This design was run with a modified .lib file in place of the original IHP SG13G2 PDK's. Gate delays, capacitances and power were changed (see the excerpt below), so these are not the results of the original IHP SG13G2. The PDK's .lef, .gds and wire RC files are unchanged.

<file path="src/rtl/ddr_pkg.sv">
// ddr_pkg: shared edge-mode names and gearbox geometry for the DDR input path
package ddr_pkg;
    localparam string EDGE_OPPOSITE       = "OPPOSITE_EDGE";
    localparam string EDGE_SAME           = "SAME_EDGE";
    localparam string EDGE_SAME_PIPELINED = "SAME_EDGE_PIPELINED";
    localparam int WORD_W       = 8;
    localparam int BITS_PER_CLK = 2;
    localparam int SR_W         = WORD_W + BITS_PER_CLK;
    localparam int CNT_W        = $clog2(WORD_W / BITS_PER_CLK);
    localparam logic [CNT_W-1:0] CNT_LAST = CNT_W'(WORD_W / BITS_PER_CLK - 1);
endpackage

</file>
<file path="src/rtl/iddr_core.sv">
// iddr_core: dual-edge capture of d with mode-dependent q1/q2 and a rise-aligned bit pair
module iddr_core import ddr_pkg::*; #(
    parameter string DDR_CLK_EDGE = EDGE_OPPOSITE,
    parameter logic  INIT_Q1      = 1'b0,
    parameter logic  INIT_Q2      = 1'b0
) (
    input  logic clk,
    input  logic rst_n,
    input  logic ce,
    input  logic d,
    output logic q1,
    output logic q2,
    output logic pair_a,
    output logic pair_b
);
    localparam bit IS_OPP  = DDR_CLK_EDGE == EDGE_OPPOSITE;
    localparam bit IS_SAME = DDR_CLK_EDGE == EDGE_SAME;

    logic r_pos;
    logic r_neg;
    logic q1_src;

    assign q1_src = IS_SAME ? d : r_pos;

    // rising-edge sample and the previous full pair re-timed onto the rising edge
    always_ff @(posedge clk or negedge rst_n) begin
        if (!rst_n) begin
            r_pos  <= 1'b0;
            pair_a <= 1'b0;
            pair_b <= 1'b0;
        end else if (ce) begin
            r_pos  <= d;
            pair_a <= r_pos;
            pair_b <= r_neg;
        end
    end

    // falling-edge sample completing the pair started at the preceding rising edge
    always_ff @(negedge clk or negedge rst_n) begin
        if (!rst_n) r_neg <= 1'b0;
        else if (ce) r_neg <= d;
    end

    // q1 always presents on the rising edge; SAME_EDGE takes the bit being sampled now
    always_ff @(posedge clk or negedge rst_n) begin
        if (!rst_n) q1 <= INIT_Q1;
        else if (ce) q1 <= q1_src;
    end

    if (IS_OPP) begin : g_q2_fall
        // opposite-edge mode presents the falling sample on the falling edge
        always_ff @(negedge clk or negedge rst_n) begin
            if (!rst_n) q2 <= INIT_Q2;
            else if (ce) q2 <= d;
        end
    end else begin : g_q2_rise
        // same-edge modes move the falling sample onto the next rising edge
        always_ff @(posedge clk or negedge rst_n) begin
            if (!rst_n) q2 <= INIT_Q2;
            else if (ce) q2 <= r_neg;
        end
    end
endmodule

</file>
<file path="src/rtl/iddr_deser.sv">
// iddr_deser: DDR input capture followed by a 2-to-8 bit gearbox with bitslip alignment
module iddr_deser import ddr_pkg::*; #(
    parameter string DDR_CLK_EDGE = EDGE_OPPOSITE,
    parameter logic  INIT_Q1      = 1'b0,
    parameter logic  INIT_Q2      = 1'b0
) (
    input  logic              clk,
    input  logic              rst_n,
    input  logic              ce,
    input  logic              d,
    input  logic              bitslip,
    output logic              q1,
    output logic              q2,
    output logic [WORD_W-1:0] word,
    output logic              word_valid
);
    logic              pair_a;
    logic              pair_b;
    logic [SR_W-1:0]   sr;
    logic [SR_W-1:0]   sr_next;
    logic [CNT_W-1:0]  cnt;
    logic              offset;
    logic              hold;
    logic              slip;
    logic              wrap;
    logic [WORD_W-1:0] win;

    iddr_core #(
        .DDR_CLK_EDGE(DDR_CLK_EDGE),
        .INIT_Q1     (INIT_Q1),
        .INIT_Q2     (INIT_Q2)
    ) u_core (
        .clk   (clk),
        .rst_n (rst_n),
        .ce    (ce),
        .d     (d),
        .q1    (q1),
        .q2    (q2),
        .pair_a(pair_a),
        .pair_b(pair_b)
    );

    // newest pair enters at the top; window sits one bit lower when offset is clear
    always_comb begin
        sr_next = (sr >> BITS_PER_CLK) | {pair_b, pair_a, {WORD_W{1'b0}}};
        slip    = ce & bitslip & ~hold;
        wrap    = ~hold & (cnt == CNT_LAST);
        win     = WORD_W'(sr_next >> (offset ? 2 : 1));
    end

    // shift, count pairs, emit a word every fourth counted shift; a 1->0 slip skips one count
    always_ff @(posedge clk or negedge rst_n) begin
        if (!rst_n) begin
            sr         <= '0;
            cnt        <= '0;
            offset     <= 1'b0;
            hold       <= 1'b0;
            word       <= '0;
            word_valid <= 1'b0;
        end else begin
            word_valid <= 1'b0;
            if (ce) begin
                sr     <= sr_next;
                cnt    <= hold ? cnt : cnt + 1'b1;
                hold   <= slip & offset;
                offset <= offset ^ slip;
                if (wrap) begin
                    word       <= win;
                    word_valid <= 1'b1;
                end
            end
        end
    end
endmodule

</file>
<file path="config.mk">
export PLATFORM = ihp-sg13g2
export DESIGN_NAME = iddr_deser
export DESIGN_NICKNAME = d
export VERILOG_FILES = /design/src/rtl/ddr_pkg.sv /design/src/rtl/iddr_core.sv /design/src/rtl/iddr_deser.sv
export SDC_FILE = /design/constraint.sdc
export NUM_CORES = 1
export LEC_CHECK = 0
export ABC_CLOCK_PERIOD_IN_PS = 1000
export BUFFER_PORTS_ARGS = -buffer_cell sg13g2_buf_4
export CAP_MARGIN = 20
export CORE_AREA = 25 25 88 91
export CTS_CLUSTER_SIZE = 4
export DETAILED_ROUTE_END_ITERATION = 12
export DIE_AREA = 0 0 113 116
export GPL_ROUTABILITY_DRIVEN = 0
export LIB_FILES = /design/modified/sg13g2_stdcell_typ_1p20V_25C.lib
export PLACE_DENSITY = 0.82
export SETUP_SLACK_MARGIN = 0.3
export SYNTH_ARGS = -nofsm -noshare
export SYNTH_HDL_FRONTEND = slang
export SYNTH_SLANG_ARGS = --single-unit
</file>
<file path="constraint.sdc">
create_clock -name clk -period 1 [get_ports clk]
set_input_delay 0.15 -clock clk [delete_from_list [all_inputs] [get_ports clk]]
set_output_delay 0.15 -clock clk [all_outputs]
set_load 0.05 [all_outputs]
</file>
<file path="ihp-sg13g2_excerpts/config.mk">
# Some lines of ihp-sg13g2/config.mk
# A value set with ?= is a default, which the design's own settings replace.
export DONT_USE_CELLS += \
sg13g2_lgcp_1 \
sg13g2_sighold \
sg13g2_slgcp_1 \
sg13g2_dfrbp_2
export CORE_MARGIN ?= 17.5
export PLACE_DENSITY ?= 0.65
export MIN_ROUTING_LAYER    ?= Metal2
export MAX_ROUTING_LAYER    ?= Metal5
</file>
<file path="ihp-sg13g2_excerpts/tech.lef">
# Some lines of ihp-sg13g2/lef/sg13g2_tech.lef
LAYER Metal2
  TYPE ROUTING ;
  DIRECTION VERTICAL ;
  PITCH 0.48 ;
  WIDTH 0.20 ;
END Metal2
LAYER Metal3
  TYPE ROUTING ;
  DIRECTION HORIZONTAL ;
  PITCH 0.42 ;
  WIDTH 0.20 ;
END Metal3
LAYER Metal4
  TYPE ROUTING ;
  DIRECTION VERTICAL ;
  PITCH 0.48 ;
  WIDTH 0.20 ;
END Metal4
LAYER Metal5
  TYPE ROUTING ;
  DIRECTION HORIZONTAL ;
  PITCH 0.42 ;
  WIDTH 0.20 ;
END Metal5
# Some lines of ihp-sg13g2/lef/sg13g2_stdcell.lef
SITE CoreSite
  CLASS CORE ;
  SIZE 0.48 BY 3.78 ;
END CoreSite
</file>
<file path="ihp-sg13g2_excerpts/setRC.tcl">
# Some lines of ihp-sg13g2/setRC.tcl
# kohm/um and pF/um, for estimates until the routed wires are extracted.
set_layer_rc -layer Metal2 -resistance 2.53519E-03 -capacitance 1.69121E-04
set_layer_rc -layer Metal3 -resistance 1.54329E-03 -capacitance 1.82832E-04
set_layer_rc -layer Metal4 -resistance 6.31424E-04 -capacitance 1.66454E-04
set_layer_rc -layer Metal5 -resistance 6.84051E-04 -capacitance 8.57431E-05
set_wire_rc -signal -resistance 2.07259E-03 -capacitance 1.73072E-04
set_wire_rc -clock -resistance 2.48603E-03 -capacitance 1.44812E-04
</file>
<file path="ihp-sg13g2_excerpts/modified/cells.lib">
/* modified .lib: these are not the original PDK's values */
/* Excerpt of the modified library that the flow read. It holds, for a selection of cell families,
   the type with the most total area after synthesis of run 1. The tables are samples, cut to their
   first index points. Everything else is left out. */
/* /design/modified/sg13g2_stdcell_typ_1p20V_25C.lib (modified) */
library (sg13g2_stdcell_typ_1p20V_25C) {
  delay_model : table_lookup;
  capacitive_load_unit (1,pf);
  leakage_power_unit : "1pW";
  time_unit : "1ns";
  voltage_unit : "1V";
  nom_voltage : 1.2;
  power_lut_template (POWER_7x7ds1) {
    variable_1 : input_transition_time;
    variable_2 : total_output_net_capacitance;
  }
  lu_table_template (TIMING_DELAY_7x7ds1) {
    variable_1 : input_net_transition;
    variable_2 : total_output_net_capacitance;
  }
  power_lut_template (passive_POWER_7x1ds1) {
    variable_1 : input_transition_time;
  }
  cell (sg13g2_and3_1) {
    area : 12.7008;
    cell_leakage_power : 121.729;
    pin (X) {
      direction : "output";
      function : "(A*B*C)";
      max_capacitance : 0.3;
      timing () {
        related_pin : "A";
        timing_sense : positive_unate;
        timing_type : combinational;
        cell_rise (TIMING_DELAY_7x7ds1) {
          index_1 ("0.0186, 0.0966, 0.174");
          index_2 ("0.001, 0.0234");
          values ( \
            "0.0854054, 0.157233", \
            "0.115615, 0.187927", \
            "0.137607, 0.211377" \
          );
        }
      }
    }
    pin (A) {
      direction : "input";
      capacitance : 0.00263715;
    }
    pin (B) {
      direction : "input";
      capacitance : 0.00261499;
    }
    pin (C) {
      direction : "input";
      capacitance : 0.00262338;
    }
  }
  cell (sg13g2_buf_8) {
    area : 23.5872;
    cell_leakage_power : 942.058;
    pin (X) {
      direction : "output";
      function : "A";
      max_capacitance : 2.4;
      timing () {
        related_pin : "A";
        timing_sense : positive_unate;
        timing_type : combinational;
        cell_rise (TIMING_DELAY_7x7ds1) {
          index_1 ("0.0186, 0.0966, 0.174");
          index_2 ("0.001, 0.1872, 0.312");
          values ( \
            "0.0553117, 0.127424, 0.170852", \
            "0.0927417, 0.166018, 0.209299", \
            "0.117093, 0.192313, 0.235501" \
          );
        }
      }
    }
    pin (A) {
      direction : "input";
      capacitance : 0.0077092;
    }
  }
  cell (sg13g2_dfrbpq_1) {
    area : 48.9888;
    cell_leakage_power : 490.095;
    pin (Q) {
      direction : "output";
      function : "IQ";
      max_capacitance : 0.3;
      timing () {
        related_pin : "CLK";
        timing_sense : non_unate;
        timing_type : rising_edge;
        cell_rise (TIMING_DELAY_7x7ds1) {
          index_1 ("0.0186, 0.0966");
          index_2 ("0.001, 0.0234");
          values ( \
            "0.175069, 0.248143", \
            "0.217149, 0.290866" \
          );
        }
      }
    }
    pin (CLK) {
      direction : "input";
      capacitance : 0.00365598;
      internal_power () {
        rise_power (passive_POWER_7x1ds1) {
          index_1 ("0.0186, 0.0966, 0.174");
          values ( \
            "0.0129248, 0.0124728, 0.0125037" \
          );
        }
      }
    }
    pin (D) {
      direction : "input";
      capacitance : 0.0018739;
    }
    pin (RESET_B) {
      direction : "input";
      capacitance : 0.00671439;
    }
    ff (IQ,IQN) {
      clear : "RESET_B'";
      clocked_on : "CLK";
      next_state : "D";
    }
  }
  cell (sg13g2_inv_1) {
    area : 5.4432;
    cell_leakage_power : 83.7943;
    pin (Y) {
      direction : "output";
      function : "!(A)";
      max_capacitance : 0.3;
      timing () {
        related_pin : "A";
        timing_sense : negative_unate;
        timing_type : combinational;
        cell_rise (TIMING_DELAY_7x7ds1) {
          index_1 ("0.0186, 0.0966");
          index_2 ("0.001, 0.0234, 0.039");
          values ( \
            "0.0333148, 0.137533, 0.207582", \
            "0.0645301, 0.206354, 0.279194" \
          );
        }
      }
    }
    pin (A) {
      direction : "input";
      capacitance : 0.00344094;
    }
  }
  cell (sg13g2_mux2_1) {
    area : 18.144;
    cell_leakage_power : 305.46;
    pin (X) {
      direction : "output";
      function : "(!S*A0)+(S*A1)";
      max_capacitance : 0.3;
      timing () {
        related_pin : "A0";
        timing_sense : positive_unate;
        timing_type : combinational;
        cell_rise (TIMING_DELAY_7x7ds1) {
          index_1 ("0.0186, 0.0966, 0.174");
          index_2 ("0.001, 0.0234");
          values ( \
            "0.0832059, 0.157582", \
            "0.120608, 0.195335", \
            "0.14606, 0.221728" \
          );
        }
      }
      internal_power () {
        related_pin : "S";
        rise_power (POWER_7x7ds1) {
          index_1 ("0.0186, 0.0966, 0.174");
          index_2 ("0.001, 0.0234");
          values ( \
            "0.00726142, 0.0075659", \
            "0.00718834, 0.00747738", \
            "0.00716338, 0.00739578" \
          );
        }
      }
    }
    pin (A0) {
      direction : "input";
      capacitance : 0.00311422;
    }
    pin (A1) {
      direction : "input";
      capacitance : 0.00323076;
    }
    pin (S) {
      direction : "input";
      capacitance : 0.00565635;
    }
  }
  cell (sg13g2_nand2_1) {
    area : 7.2576;
    cell_leakage_power : 66.6214;
    pin (Y) {
      direction : "output";
      function : "!(A*B)";
      max_capacitance : 0.3;
      timing () {
        related_pin : "A";
        timing_sense : negative_unate;
        timing_type : combinational;
        cell_rise (TIMING_DELAY_7x7ds1) {
          index_1 ("0.0186, 0.0966, 0.174");
          index_2 ("0.001, 0.0234");
          values ( \
            "0.0318052, 0.121604", \
            "0.0611878, 0.181318", \
            "0.075851, 0.228631" \
          );
        }
      }
    }
    pin (A) {
      direction : "input";
      capacitance : 0.00343426;
    }
    pin (B) {
      direction : "input";
      capacitance : 0.00354396;
    }
  }
  cell (sg13g2_nor2b_2) {
    area : 12.7008;
    cell_leakage_power : 203.699;
    pin (Y) {
      direction : "output";
      function : "!(A+!B_N)";
      max_capacitance : 0.6;
      timing () {
        related_pin : "A";
        timing_sense : negative_unate;
        timing_type : combinational;
        cell_rise (TIMING_DELAY_7x7ds1) {
          index_1 ("0.0186, 0.0966");
          index_2 ("0.001, 0.0468");
          values ( \
            "0.029493, 0.160241", \
            "0.0492531, 0.194153" \
          );
        }
      }
    }
    pin (A) {
      direction : "input";
      capacitance : 0.00561493;
    }
    pin (B_N) {
      direction : "input";
      capacitance : 0.00265367;
    }
  }
  cell (sg13g2_o21ai_1) {
    area : 9.072;
    cell_leakage_power : 146.902;
    pin (Y) {
      direction : "output";
      function : "!((A1+A2)*B1)";
      max_capacitance : 0.3;
      timing () {
        related_pin : "A1";
        timing_sense : negative_unate;
        timing_type : combinational;
        cell_rise (TIMING_DELAY_7x7ds1) {
          index_1 ("0.0186, 0.0966");
          index_2 ("0.001, 0.0234, 0.039");
          values ( \
            "0.0588205, 0.196792, 0.291266", \
            "0.0839065, 0.225308, 0.320031" \
          );
        }
      }
    }
    pin (A1) {
      direction : "input";
      capacitance : 0.00333783;
    }
    pin (A2) {
      direction : "input";
      capacitance : 0.00330719;
    }
    pin (B1) {
      direction : "input";
      capacitance : 0.00317753;
    }
  }
  cell (sg13g2_xnor2_1) {
    area : 14.5152;
    cell_leakage_power : 227.877;
    pin (Y) {
      direction : "output";
      function : "!(A^B)";
      max_capacitance : 0.3;
      timing () {
        related_pin : "A";
        timing_sense : non_unate;
        timing_type : combinational;
        cell_rise (TIMING_DELAY_7x7ds1) {
          index_1 ("0.0186, 0.0966, 0.174");
          index_2 ("0.001, 0.0234");
          values ( \
            "0.0620116, 0.212513", \
            "0.0934091, 0.249185", \
            "0.112914, 0.280858" \
          );
        }
      }
      internal_power () {
        related_pin : "B";
        rise_power (POWER_7x7ds1) {
          index_1 ("0.0186, 0.0966, 0.174");
          index_2 ("0.001, 0.0234");
          values ( \
            "0.00827285, 0.00823846", \
            "0.00792217, 0.00808612", \
            "0.00792797, 0.00810062" \
          );
        }
      }
    }
    pin (A) {
      direction : "input";
      capacitance : 0.00500339;
    }
    pin (B) {
      direction : "input";
      capacitance : 0.0045286;
    }
  }
}
</file>
# results with the modified .lib
# Word-level counts from Yosys, hierarchy flattened
# Cells that the tools add are included.
# Widths: inputs -> output; s select.
[classes]
n_addsub = 1
eq_ne = 1
n_shift = 1
mux = 3
bitwise_logic = 7
reduce_logical = 2
[op_table]
columns = ["cell", "n"]
rows = [
  ["$or 8x10->10", 1],
  ["$shr 10x2->8", 1],
  ["$and 1x1->1", 4],
  ["$reduce_and 2->1", 2],
  ["$add 2x1->2 const B", 1],
  ["$eq 2x2->1 const B", 1],
  ["$mux 1", 2],
  ["$mux 2", 1],
  ["$not 1->1", 1],
  ["$xor 1x1->1", 1],
]
[totals]
reg_bits = 27
in_bits = 5
out_inout_bits = 11
elab_cells = 25

# Longest topological paths before layout
# Gate-level depths: netlist of run 1.
[depth]
ltp_word = 4
ltp_mapped = 4
depth_no_buf = 3

# Cells and area by module
# Synthesis of run 1 repeated with hierarchy kept, for this count alone.
[hier_totals]
hier_cells = 66
area_unflattened_um2 = 1874.3
[modules_own_cells]
columns = ["module", "n_inst", "cells_each", "area_each_um2", "seq_area_each_um2"]
rows = [
  ["iddr_deser", 1, 56, 1593.0, 979.8],
  ["iddr_core", 1, 10, 281.2, 196.0],
]

# The excerpt's cells in the synthesized netlist of run 1
[synth_cell_usage]
columns = ["cell", "n", "area_um2"]
rows = [
  ["dfrbpq_1", 24, 1175.7],
  ["mux2_1", 27, 489.9],
  ["xnor2_1", 2, 29.0],
  ["buf_8", 1, 23.6],
  ["nand2_1", 2, 14.5],
  ["and3_1", 1, 12.7],
  ["nor2b_2", 1, 12.7],
  ["inv_1", 2, 10.9],
  ["o21ai_1", 1, 9.1],
  ["types not in the excerpt (4)", 4, 39.9],
  ["all cells", 65, 1818.0],
]

# results with the modified .lib
==> impl_metrics.toml, run 1 <==
[setup_path]
crit_type = "reg2out"
worstSetupEndpointType = "primary output"
start_kind = "register"
cp.required_ps = 850
crit_path_top_delay_cell = "dfrbpq_2"
crit_buf_inv = 1
crit_fanout = 2
crit_family = "flip-flops"
critical-path-max-stage-delay_ps = 230
worstPathCellList = "buf_8"
crit_arrival_ps = 1080

[yosys]
ys_warn_count = 1
avgSynthCellArea_um2 = 28.0
ys_ff_latch = 24
syn_inst = 65
synth_cell_types = 13
syn_nets = 70
synth-seq-area-share_pct = 64.7
syn_area_mm2 = 0.00182

[floorplanning]
dieArea_mm2 = 0.0131
dieHeight_um = 116
tapCellCount = 0
start_util_pct = 45.3
die_w_um = 113
num_rows = 17
io_pins = 16
core_area_mm2 = 0.00401

[global_routing]
grt_pass1_vias = 666
antenna_found_initial = 0
grt_max_degree = 9
grt_pass1_wl_um = 4400
grt_overflow = 0
grt_usage_pct = 3.23

[detailed_routing]
drt_wl_total_um = 2880
vias = 618
dr.pass1.iters = 4
routedWlPerCell_um = 26.7
drtAntennaViolNets = 0
drt_iter0_markers = 54
viasPerCell = 5.72
drc_errors = 0

[clocking]
cts-root-buf = "buf_2"
cts_num_sinks = 24
clk_pin_slew_ps = 80
cts_made_buffers = 5
hold_buffers = 0
cts.htree.levels = 2
cts_tree = "built"
clk_path_buf_depth = 2
clock_latency_ps = 260

[finish]
fill_cells = 189
syn2layout_area_growth_pct = 34.6
drive_gt1_share_pct = 39.8
layout_common_cells = "mux2_1 (27), buf_1 (19), buf_8 (14)"
final_cell_count_no_fill = 108
stdcell_area_mm2 = 0.00245
fin_nets = 114
diodes = 0
final_common_cell = "mux2_1"

[sta]
drv_fanout = 0
worst_pin_slew_ps = 267
rsz0062_at_grt = "yes"
maxSlewHeadroom_pct = 89.3
final_max_slew_viol_count = 0
final_hold_viol_count = 0
fin_ws_ps = -228
setup_viol = 2
finalClockSkew_ps = 62.6

[min_path]
hold_class = "in2reg"

[pwr]
power_density_mw_per_mm2 = 1610
leakage_nw = 115
irDropWorstVdd_mv = 8.22

[flow_run]
cap_violations = 0

[placed_design]
portBuffers = 15
placed_cell_area_mm2 = 0.00208
place_inst = 86
place_hpwl_um = 1890

[run_status]
status = "finished with violations"
violations = "negative setup slack"
## timing repair
action / in CTS / in global routing
endpoints found under the setup margin: 23 / 24
pin swaps: 0 / 3
resized for setup: 19 / 14
setup buffers: 9 / 7
## power breakdown
group	internal, mW	total (mW)	switching [mW]
registers	2.07	2.23	0.164
logic	0.795	1.36	0.564
clock network	0.129	0.354	0.225
total	3.00	3.95	0.952
## layout make-up
type                            instances  area (um^2)  area share, %
Clock buffer                            6         52.6           2.15
Clock inverter                          1         5.44          0.222
Sequential cell                        24         1200           49.0
Timing Repair Buffer                   40          586           23.9
Multi-Input combinational cell         36          599           24.5
Inverter                                1         5.44          0.222
## per-stage QoR
| step | util [%] | power, mW | hold WS, ps | setup TNS, ps | worst slack, ps |
|---|---|---|---|---|---|
| 2_1_floorplan | - | 2.86 | 259 | -58.1 | -41.8 |
| 3_3_place_gp | 51.9 | 3.22 | 308 | -29.4 | -9.95 |
| 3_5_place_dp | 51.9 | 3.24 | 320 | -91.0 | -16.5 |
| 4_1_cts | 58.4 | 3.86 | 132 | -372 | -247 |
| 5_1_grt | 61.0 | 4.11 | 127 | -491 | -280 |
| 6_report | 61.0 | 3.95 | 145 | -404 | -228 |
## cell usage after synthesis (all sizes together)
| cell | number | area, um^2 |
|---|---|---|
| o21ai | 1 | 9.07 |
| xor2 | 1 | 14.5 |
| dfrbpq | 24 | 1180 |
| mux2 | 27 | 490 |
| buf | 3 | 39.9 |
| and3 | 1 | 12.7 |
| nand2 | 2 | 14.5 |
| nand3 | 1 | 9.07 |
| inv | 2 | 10.9 |
| xnor2 | 2 | 29.0 |
| nor2b | 1 | 12.7 |
## cell families after synthesis
group	count (synthesis)	share of synthesized area, %
compound gates	1	0.499
xor+xnor	3	2.40
buf+inv	5	2.79
flops	24	64.7
mux	27	26.9
simple gates	5	2.69
## final timing paths
path	start	to	slack (ps)	depth (start not counted)
worst max-delay path	u_core.q2$_DFFE_NN0P_	q2	-230	1
worst min-delay path	bitslip	offset$_DFFE_PN0P_	150	3
min in group asynchronous	rst_n	u_core.q1$_DFFE_PN0P_	170	1
worst min register to register	cnt[1]$_DFFE_PN0P_	cnt[1]$_DFFE_PN0P_	330	1
max in group asynchronous	rst_n	u_core.q2$_DFFE_NN0P_	370	1
worst max register to register	u_core.q2$_DFFE_NN0P_	u_core.pair_b$_DFFE_PN0P_	-180	3
## metal layers
metal / wire, um / track usage [%]
Metal4: 60 / 0
Metal5: 0 / 0
Metal3: 1230 / 4.76
Metal2: 1600 / 8.51
## registers in the layout, summed over array words and instances, names as in the netlist
signal	flops
offset	1
hold	1
u_core.pair_b	1
word	8
u_core.q2	1
word_valid	1
cnt	2
u_core.q1	1
sr	7
u_core.q1_src	1
(Power assumes the default switching activity.)
==> run 2, diff against run 1 <==
ABC_AREA = 1   (was not set)
CORE_AREA = 18 18 81 84   (was 25 25 88 91)
DIE_AREA = 0 0 99 102   (was 0 0 113 116)
PLACE_DENSITY = 0.85   (was 0.82)
# results with the modified .lib
==> run 2 against run 1 <==
Net effect: clock skew grew 3.6 ps; utilization rose by 5.8 points; synthesized cell count is 88% higher; total power up 0.41%; critical path depth is the same; via count is 39% higher; largest cell class unchanged; largest power group unchanged; combinational power rose by 7%; area after synthesis rose by 7.5%; highest routed layer unchanged; clock power grew 7.9%; the run still ends with negative setup slack unresolved; sequential share of layout area decreased by 4.2 points.
==> impl_metrics.toml, run 2 <==
[floorplanning]
die_w_um = 99
tapCellCount = 0
num_rows = 17
core_area_mm2 = 0.00401
dieHeight_um = 102
io_pins = 16
dieArea_mm2 = 0.0101
start_util_pct = 48.7

[detailed_routing]
dr.pass1.iters = 4
routedWlPerCell_um = 18.0
drtAntennaViolNets = 0
viasPerCell = 4.95
drc_errors = 0
drt_wl_total_um = 3140
vias = 861
drt_iter0_markers = 70

[finish]
drive_gt1_share_pct = 44.3
fin_nets = 178
top_register = "word"
stdcell_area_mm2 = 0.00268
largest_reg_flops = 8
reg_top3 = "word (8), sr (7), cnt (2)"
layout_common_cells = "buf_1 (25), nor2_2 (21), o21ai_1 (19)"
final_common_cell = "buf_1"
syn2layout_area_growth_pct = 37.1
finalCoreUtilization_pct = 66.8
diodes = 0
final_cell_count_no_fill = 174

[placed_design]
place_inst = 147
place_hpwl_um = 2200
placed_cell_area_mm2 = 0.00224
portBuffers = 15
place_ws_ps = -8.79

[clocking]
clk_path_buf_depth = 2
clk_pin_slew_ps = 70
cts_made_buffers = 5
cts_num_sinks = 24
cts.htree.levels = 2
clock_latency_ps = 270
cts_tree = "built"
cts-root-buf = "buf_2"

[min_path]
hold_class = "in2async"

[setup_path]
r2r.worst_path.cells = 3
crit_path_top_delay_cell = "dfrbpq_2"
start_kind = "register"
crit_arrival_ps = 1090
worstSetupEndpointType = "primary output"
timing.rr.start = "u_core.q2$_DFFE_NN0P_"
crit_type = "reg2out"
r2r_setup_slack_ps = -150
critical-path-max-stage-delay_ps = 240
crit_path_end = "q2"
worstPathCellList = "buf_8"
r2r-end = "u_core.pair_b$_DFFE_PN0P_"
crit_fanout = 2
cp.depth = 1
startpoint = "u_core.q2$_DFFE_NN0P_"
crit_buf_inv = 1
crit_family = "flip-flops"
cp.required_ps = 850

[yosys]
yosys-top-cells-count = "nor2_1 (31), dfrbpq_1 (24), nand2_1 (20)"
yosys-top-cells-area = "dfrbpq_1 (60%), nor2_1 (12%), o21ai_1 (8.8%)"
synth.most_common_cell = "nor2_1"
avgSynthCellArea_um2 = 16.0
ys_ff_latch = 24
syn_nets = 127
synth_top_area_share_pct = 60.2
ys_warn_count = 1
synth_ff_type = "dfrbpq_1"
syn_inst = 122
synth_top_area_cell = "dfrbpq_1"
synth_cell_types = 16
synth-seq-area-share_pct = 60.2
syn_area_mm2 = 0.00195

[global_routing]
grt_overflow = 0
grt_usage_pct = 4.77
grt_pass1_wl_um = 5080
grt_pass1_vias = 857
antenna_found_initial = 0
grt_max_degree = 9

[pwr]
power_mw = 3.96
leakage_nw = 100
irDropWorstVdd_mv = 5.32
power_density_mw_per_mm2 = 1480

[run_status]
violations = "negative setup slack"
status = "finished with violations"

[sta]
maxSlewHeadroom_pct = 89.4
rsz0062_at_grt = "yes"
setup_viol = 2
drv_fanout = 0
final_max_slew_viol_count = 0
hold-worst-slack_ps = 147
worst_pin_slew_ps = 266
setup-tns-final_ps = -394
finalClockSkew_ps = 66.2
fin_ws_ps = -244
final_hold_viol_count = 0

[flow_run]
cap_violations = 0
==> run 2: worst min-delay path by stage <==
stage / startpoint / to / slack (ps) / cells past startpoint
after global routing: rst_n / u_core.pair_b$_DFFE_PN0P_ / 120 / 1
after detailed placement: word[5]$_DFFE_PN0P_ / word[5]$_DFFE_PN0P_ / 320 / 2
after global placement: word[1]$_DFFE_PN0P_ / word[1]$_DFFE_PN0P_ / 320 / 2
final: rst_n / u_core.pair_b$_DFFE_PN0P_ / 150 / 1
after CTS: rst_n / u_core.pair_b$_DFFE_PN0P_ / 150 / 1
after floorplan: rst_n / cnt[0]$_DFFE_PN0P_ / 260 / 0
==> run 2: timing repair <==
| item | in CTS | in global routing |
|---|---|---|
| pin swaps | 8 | 12 |
| hold buffers | 0 | 0 |
| setup buffers | 10 | 9 |
| endpoints found under the hold margin | 0 | 0 |
| gates resized for setup | 31 | 24 |
| setup endpoints to repair | 28 | 29 |
==> run 2: layout make-up <==
class,count,area (um^2)
Sequential cell,24,1200
Inverter,14,87.1
Clock buffer,8,67.1
Timing Repair Buffer,49,606
Multi-Input combinational cell,78,715
Clock inverter,1,5.44
Fill cell,196,1330
==> run 2: layer usage <==
layer	GRT usage, %	routed length, um	up-vias
Metal1	-	-	496
Metal2	12.9	1920	359
Metal3	6.76	1190	6
Metal4	0	26	0
Metal5	0	0	-
==> run 2: power by group <==
group / switching (mW) / internal [mW]
Clock: 0.228 / 0.154
Sequential: 0.129 / 2.00
Combinational: 0.730 / 0.718
==> run 2: logic make-up after synthesis <==
family,after synthesis,share of synthesized area [%]
AO/OA/AOI/OAI,20,9.29
AND/OR/NAND/NOR,57,22.1
buffers and inverters,20,7.71
flip-flops,24,60.2
XOR/XNOR,1,0.743
==> run 3, diff against run 2 <==
ABC_CLOCK_PERIOD_IN_PS = 1600   (was 1000)
clock period = 1.6 ns   (was 1 ns; I/O delays follow)
# results with the modified .lib
==> run 3 against run 2 <==
Net effect: combinational power is 58% lower; register-to-register slack better by 310 ps; largest power group unchanged; the flow still finishes with violations (negative setup slack); routed wire length is 8.8% lower.
==> impl_metrics.toml, run 3 (same netlist as run 2, synthesis figures left out) <==
[sta]
setup_viol = 1
rsz0062_at_grt = "yes"
final_max_slew_viol_count = 0
maxSlewHeadroom_pct = 89.3
finalClockSkew_ps = 58.9
fin_ws_ps = -19.2
final_hold_viol_count = 0
drv_fanout = 0
worst_pin_slew_ps = 268

[clocking]
cts_made_buffers = 5
cts_tree = "built"
cts.htree.levels = 2
clk_path_buf_depth = 2
cts-root-buf = "buf_2"
clk_pin_slew_ps = 80
clock_latency_ps = 260
cts_num_sinks = 24

[finish]
largest_reg_flops = 8
regArea_mm2 = 0.00118
syn2layout_area_growth_pct = 15.6
final_cell_count_no_fill = 149
top_register = "word"
layout_common_cells = "nor2_1 (31), dfrbpq_1 (23), nand2_1 (20)"
diodes = 0
final_common_cell = "nor2_1"
reg_top3 = "word (8), sr (7), cnt (2)"
drive_gt1_share_pct = 18.8
fin_nets = 155
multiInputGateArea_um2 = 633
fill_cells = 225

[setup_path]
start_kind = "register"
crit_path_top_delay_cell = "dfrbpq_2"
cp.required_ps = 1360
critical-path-max-stage-delay_ps = 230
crit_arrival_ps = 1380
crit_buf_inv = 1
crit_type = "reg2out"
worstSetupEndpointType = "primary output"
worstPathCellList = "buf_8"
crit_family = "flip-flops"
crit_fanout = 2

[pwr]
power_density_mw_per_mm2 = 938
leakage_nw = 110
irDropWorstVdd_mv = 4.52
power_mw = 2.12

[global_routing]
grt_overflow = 0
grt_max_degree = 9
grt_pass1_vias = 834
antenna_found_initial = 0
grt_pass1_wl_um = 4910
grt_usage_pct = 4.57

[floorplanning]
io_pins = 16
dieArea_mm2 = 0.0101
dieHeight_um = 102
num_rows = 17
tapCellCount = 0
core_area_mm2 = 0.00401
start_util_pct = 48.7
die_w_um = 99

[detailed_routing]
drc_errors = 0
wl_metal4_um = 51
wl_metal2_um = 1580
drtAntennaViolNets = 0
wl_metal3_um = 1230
vias = 801
viasPerCell = 5.38
dr.pass1.iters = 4
drt_iter0_markers = 54
drt_wl_total_um = 2860
routedWlPerCell_um = 19.2

[run_status]
status = "finished with violations"
violations = "negative setup slack"

[placed_design]
place_hpwl_um = 2170
place_inst = 141
portBuffers = 15

[min_path]
hold_class = "in2reg"

[flow_run]
cap_violations = 0
==> run 3: changes by cell type in the layout (fill, tap and decap cells not counted), sizes merged <==
cell / before / now
buf: 57 / 32
==> run 3: final timing paths <==
kind,from,endpoint,slack (ps),cells after the start
setup reg to reg,u_core.q2$_DFFE_NN0P_,u_core.pair_b$_DFFE_PN0P_,160,3
hold / removal,bitslip,hold$_DFFE_PN0P_,250,3
hold reg to reg,word[0]$_DFFE_PN0P_,word[0]$_DFFE_PN0P_,340,2
min in group asynchronous,rst_n,u_core.q1$_DFFE_PN0P_,260,1
max in group asynchronous,rst_n,u_core.q2$_DFFE_NN0P_,580,1
setup / recovery,u_core.q2$_DFFE_NN0P_,q2,-20,1
==> run 3: area by class of cell <==
class                   instances  area share (%)
clock buffers                   6            2.33
clock inverters                 1           0.241
inverters                      14            3.69
multi-input cells              78            28.0
flip-flops and latches         24            52.1
repair buffers                 26            13.6
==> run 3: metrics by stage <==
| stage | util (%) | hold WS, ps | instance area, um^2 | worst slack [ps] | TNS (ps) |
|---|---|---|---|---|---|
| 4_1_cts | 56.0 | 216 | 2240 | -48.7 | -48.7 |
| 6_report | 56.3 | 246 | 2260 | -19.2 | -19.2 |
| 2_1_floorplan | - | 314 | 2020 | 215 | 0 |
| 5_1_grt | 56.3 | 238 | 2260 | -71.0 | -71.0 |
| 3_3_place_gp | 54.3 | 325 | 2180 | 213 | 0 |
| 3_5_place_dp | 54.3 | 325 | 2180 | 185 | 0 |
==> run 3: worst reg2reg max path: stages (launching register included) <==
cell and delay, ps:
dfrbpq_2 230, buf_1 80, inv_2 60, a21oi_2 80
==> run 3: per-layer routing <==
metal | part of all wire [%] | track usage [%] | vias to the layer above
Metal5 | 0 | 0 | -
Metal1 | - | - | 446
Metal4 | 1.8 | 0 | 0
Metal2 | 55 | 11.3 | 342
Metal3 | 43 | 7.32 | 13
==> run 3: power by group <==
part | internal [mW] | total (mW) | switching (mW)
clock network | 0.0808 | 0.222 | 0.141
logic | 0.228 | 0.603 | 0.375
registers | 1.22 | 1.29 | 0.0715
==> run 3: repair_timing <==
item                       in CTS  in global routing
setup buffers                   0                  2
gates resized for setup         2                  0
hold buffers                    0                  0
setup endpoints to repair       2                  2
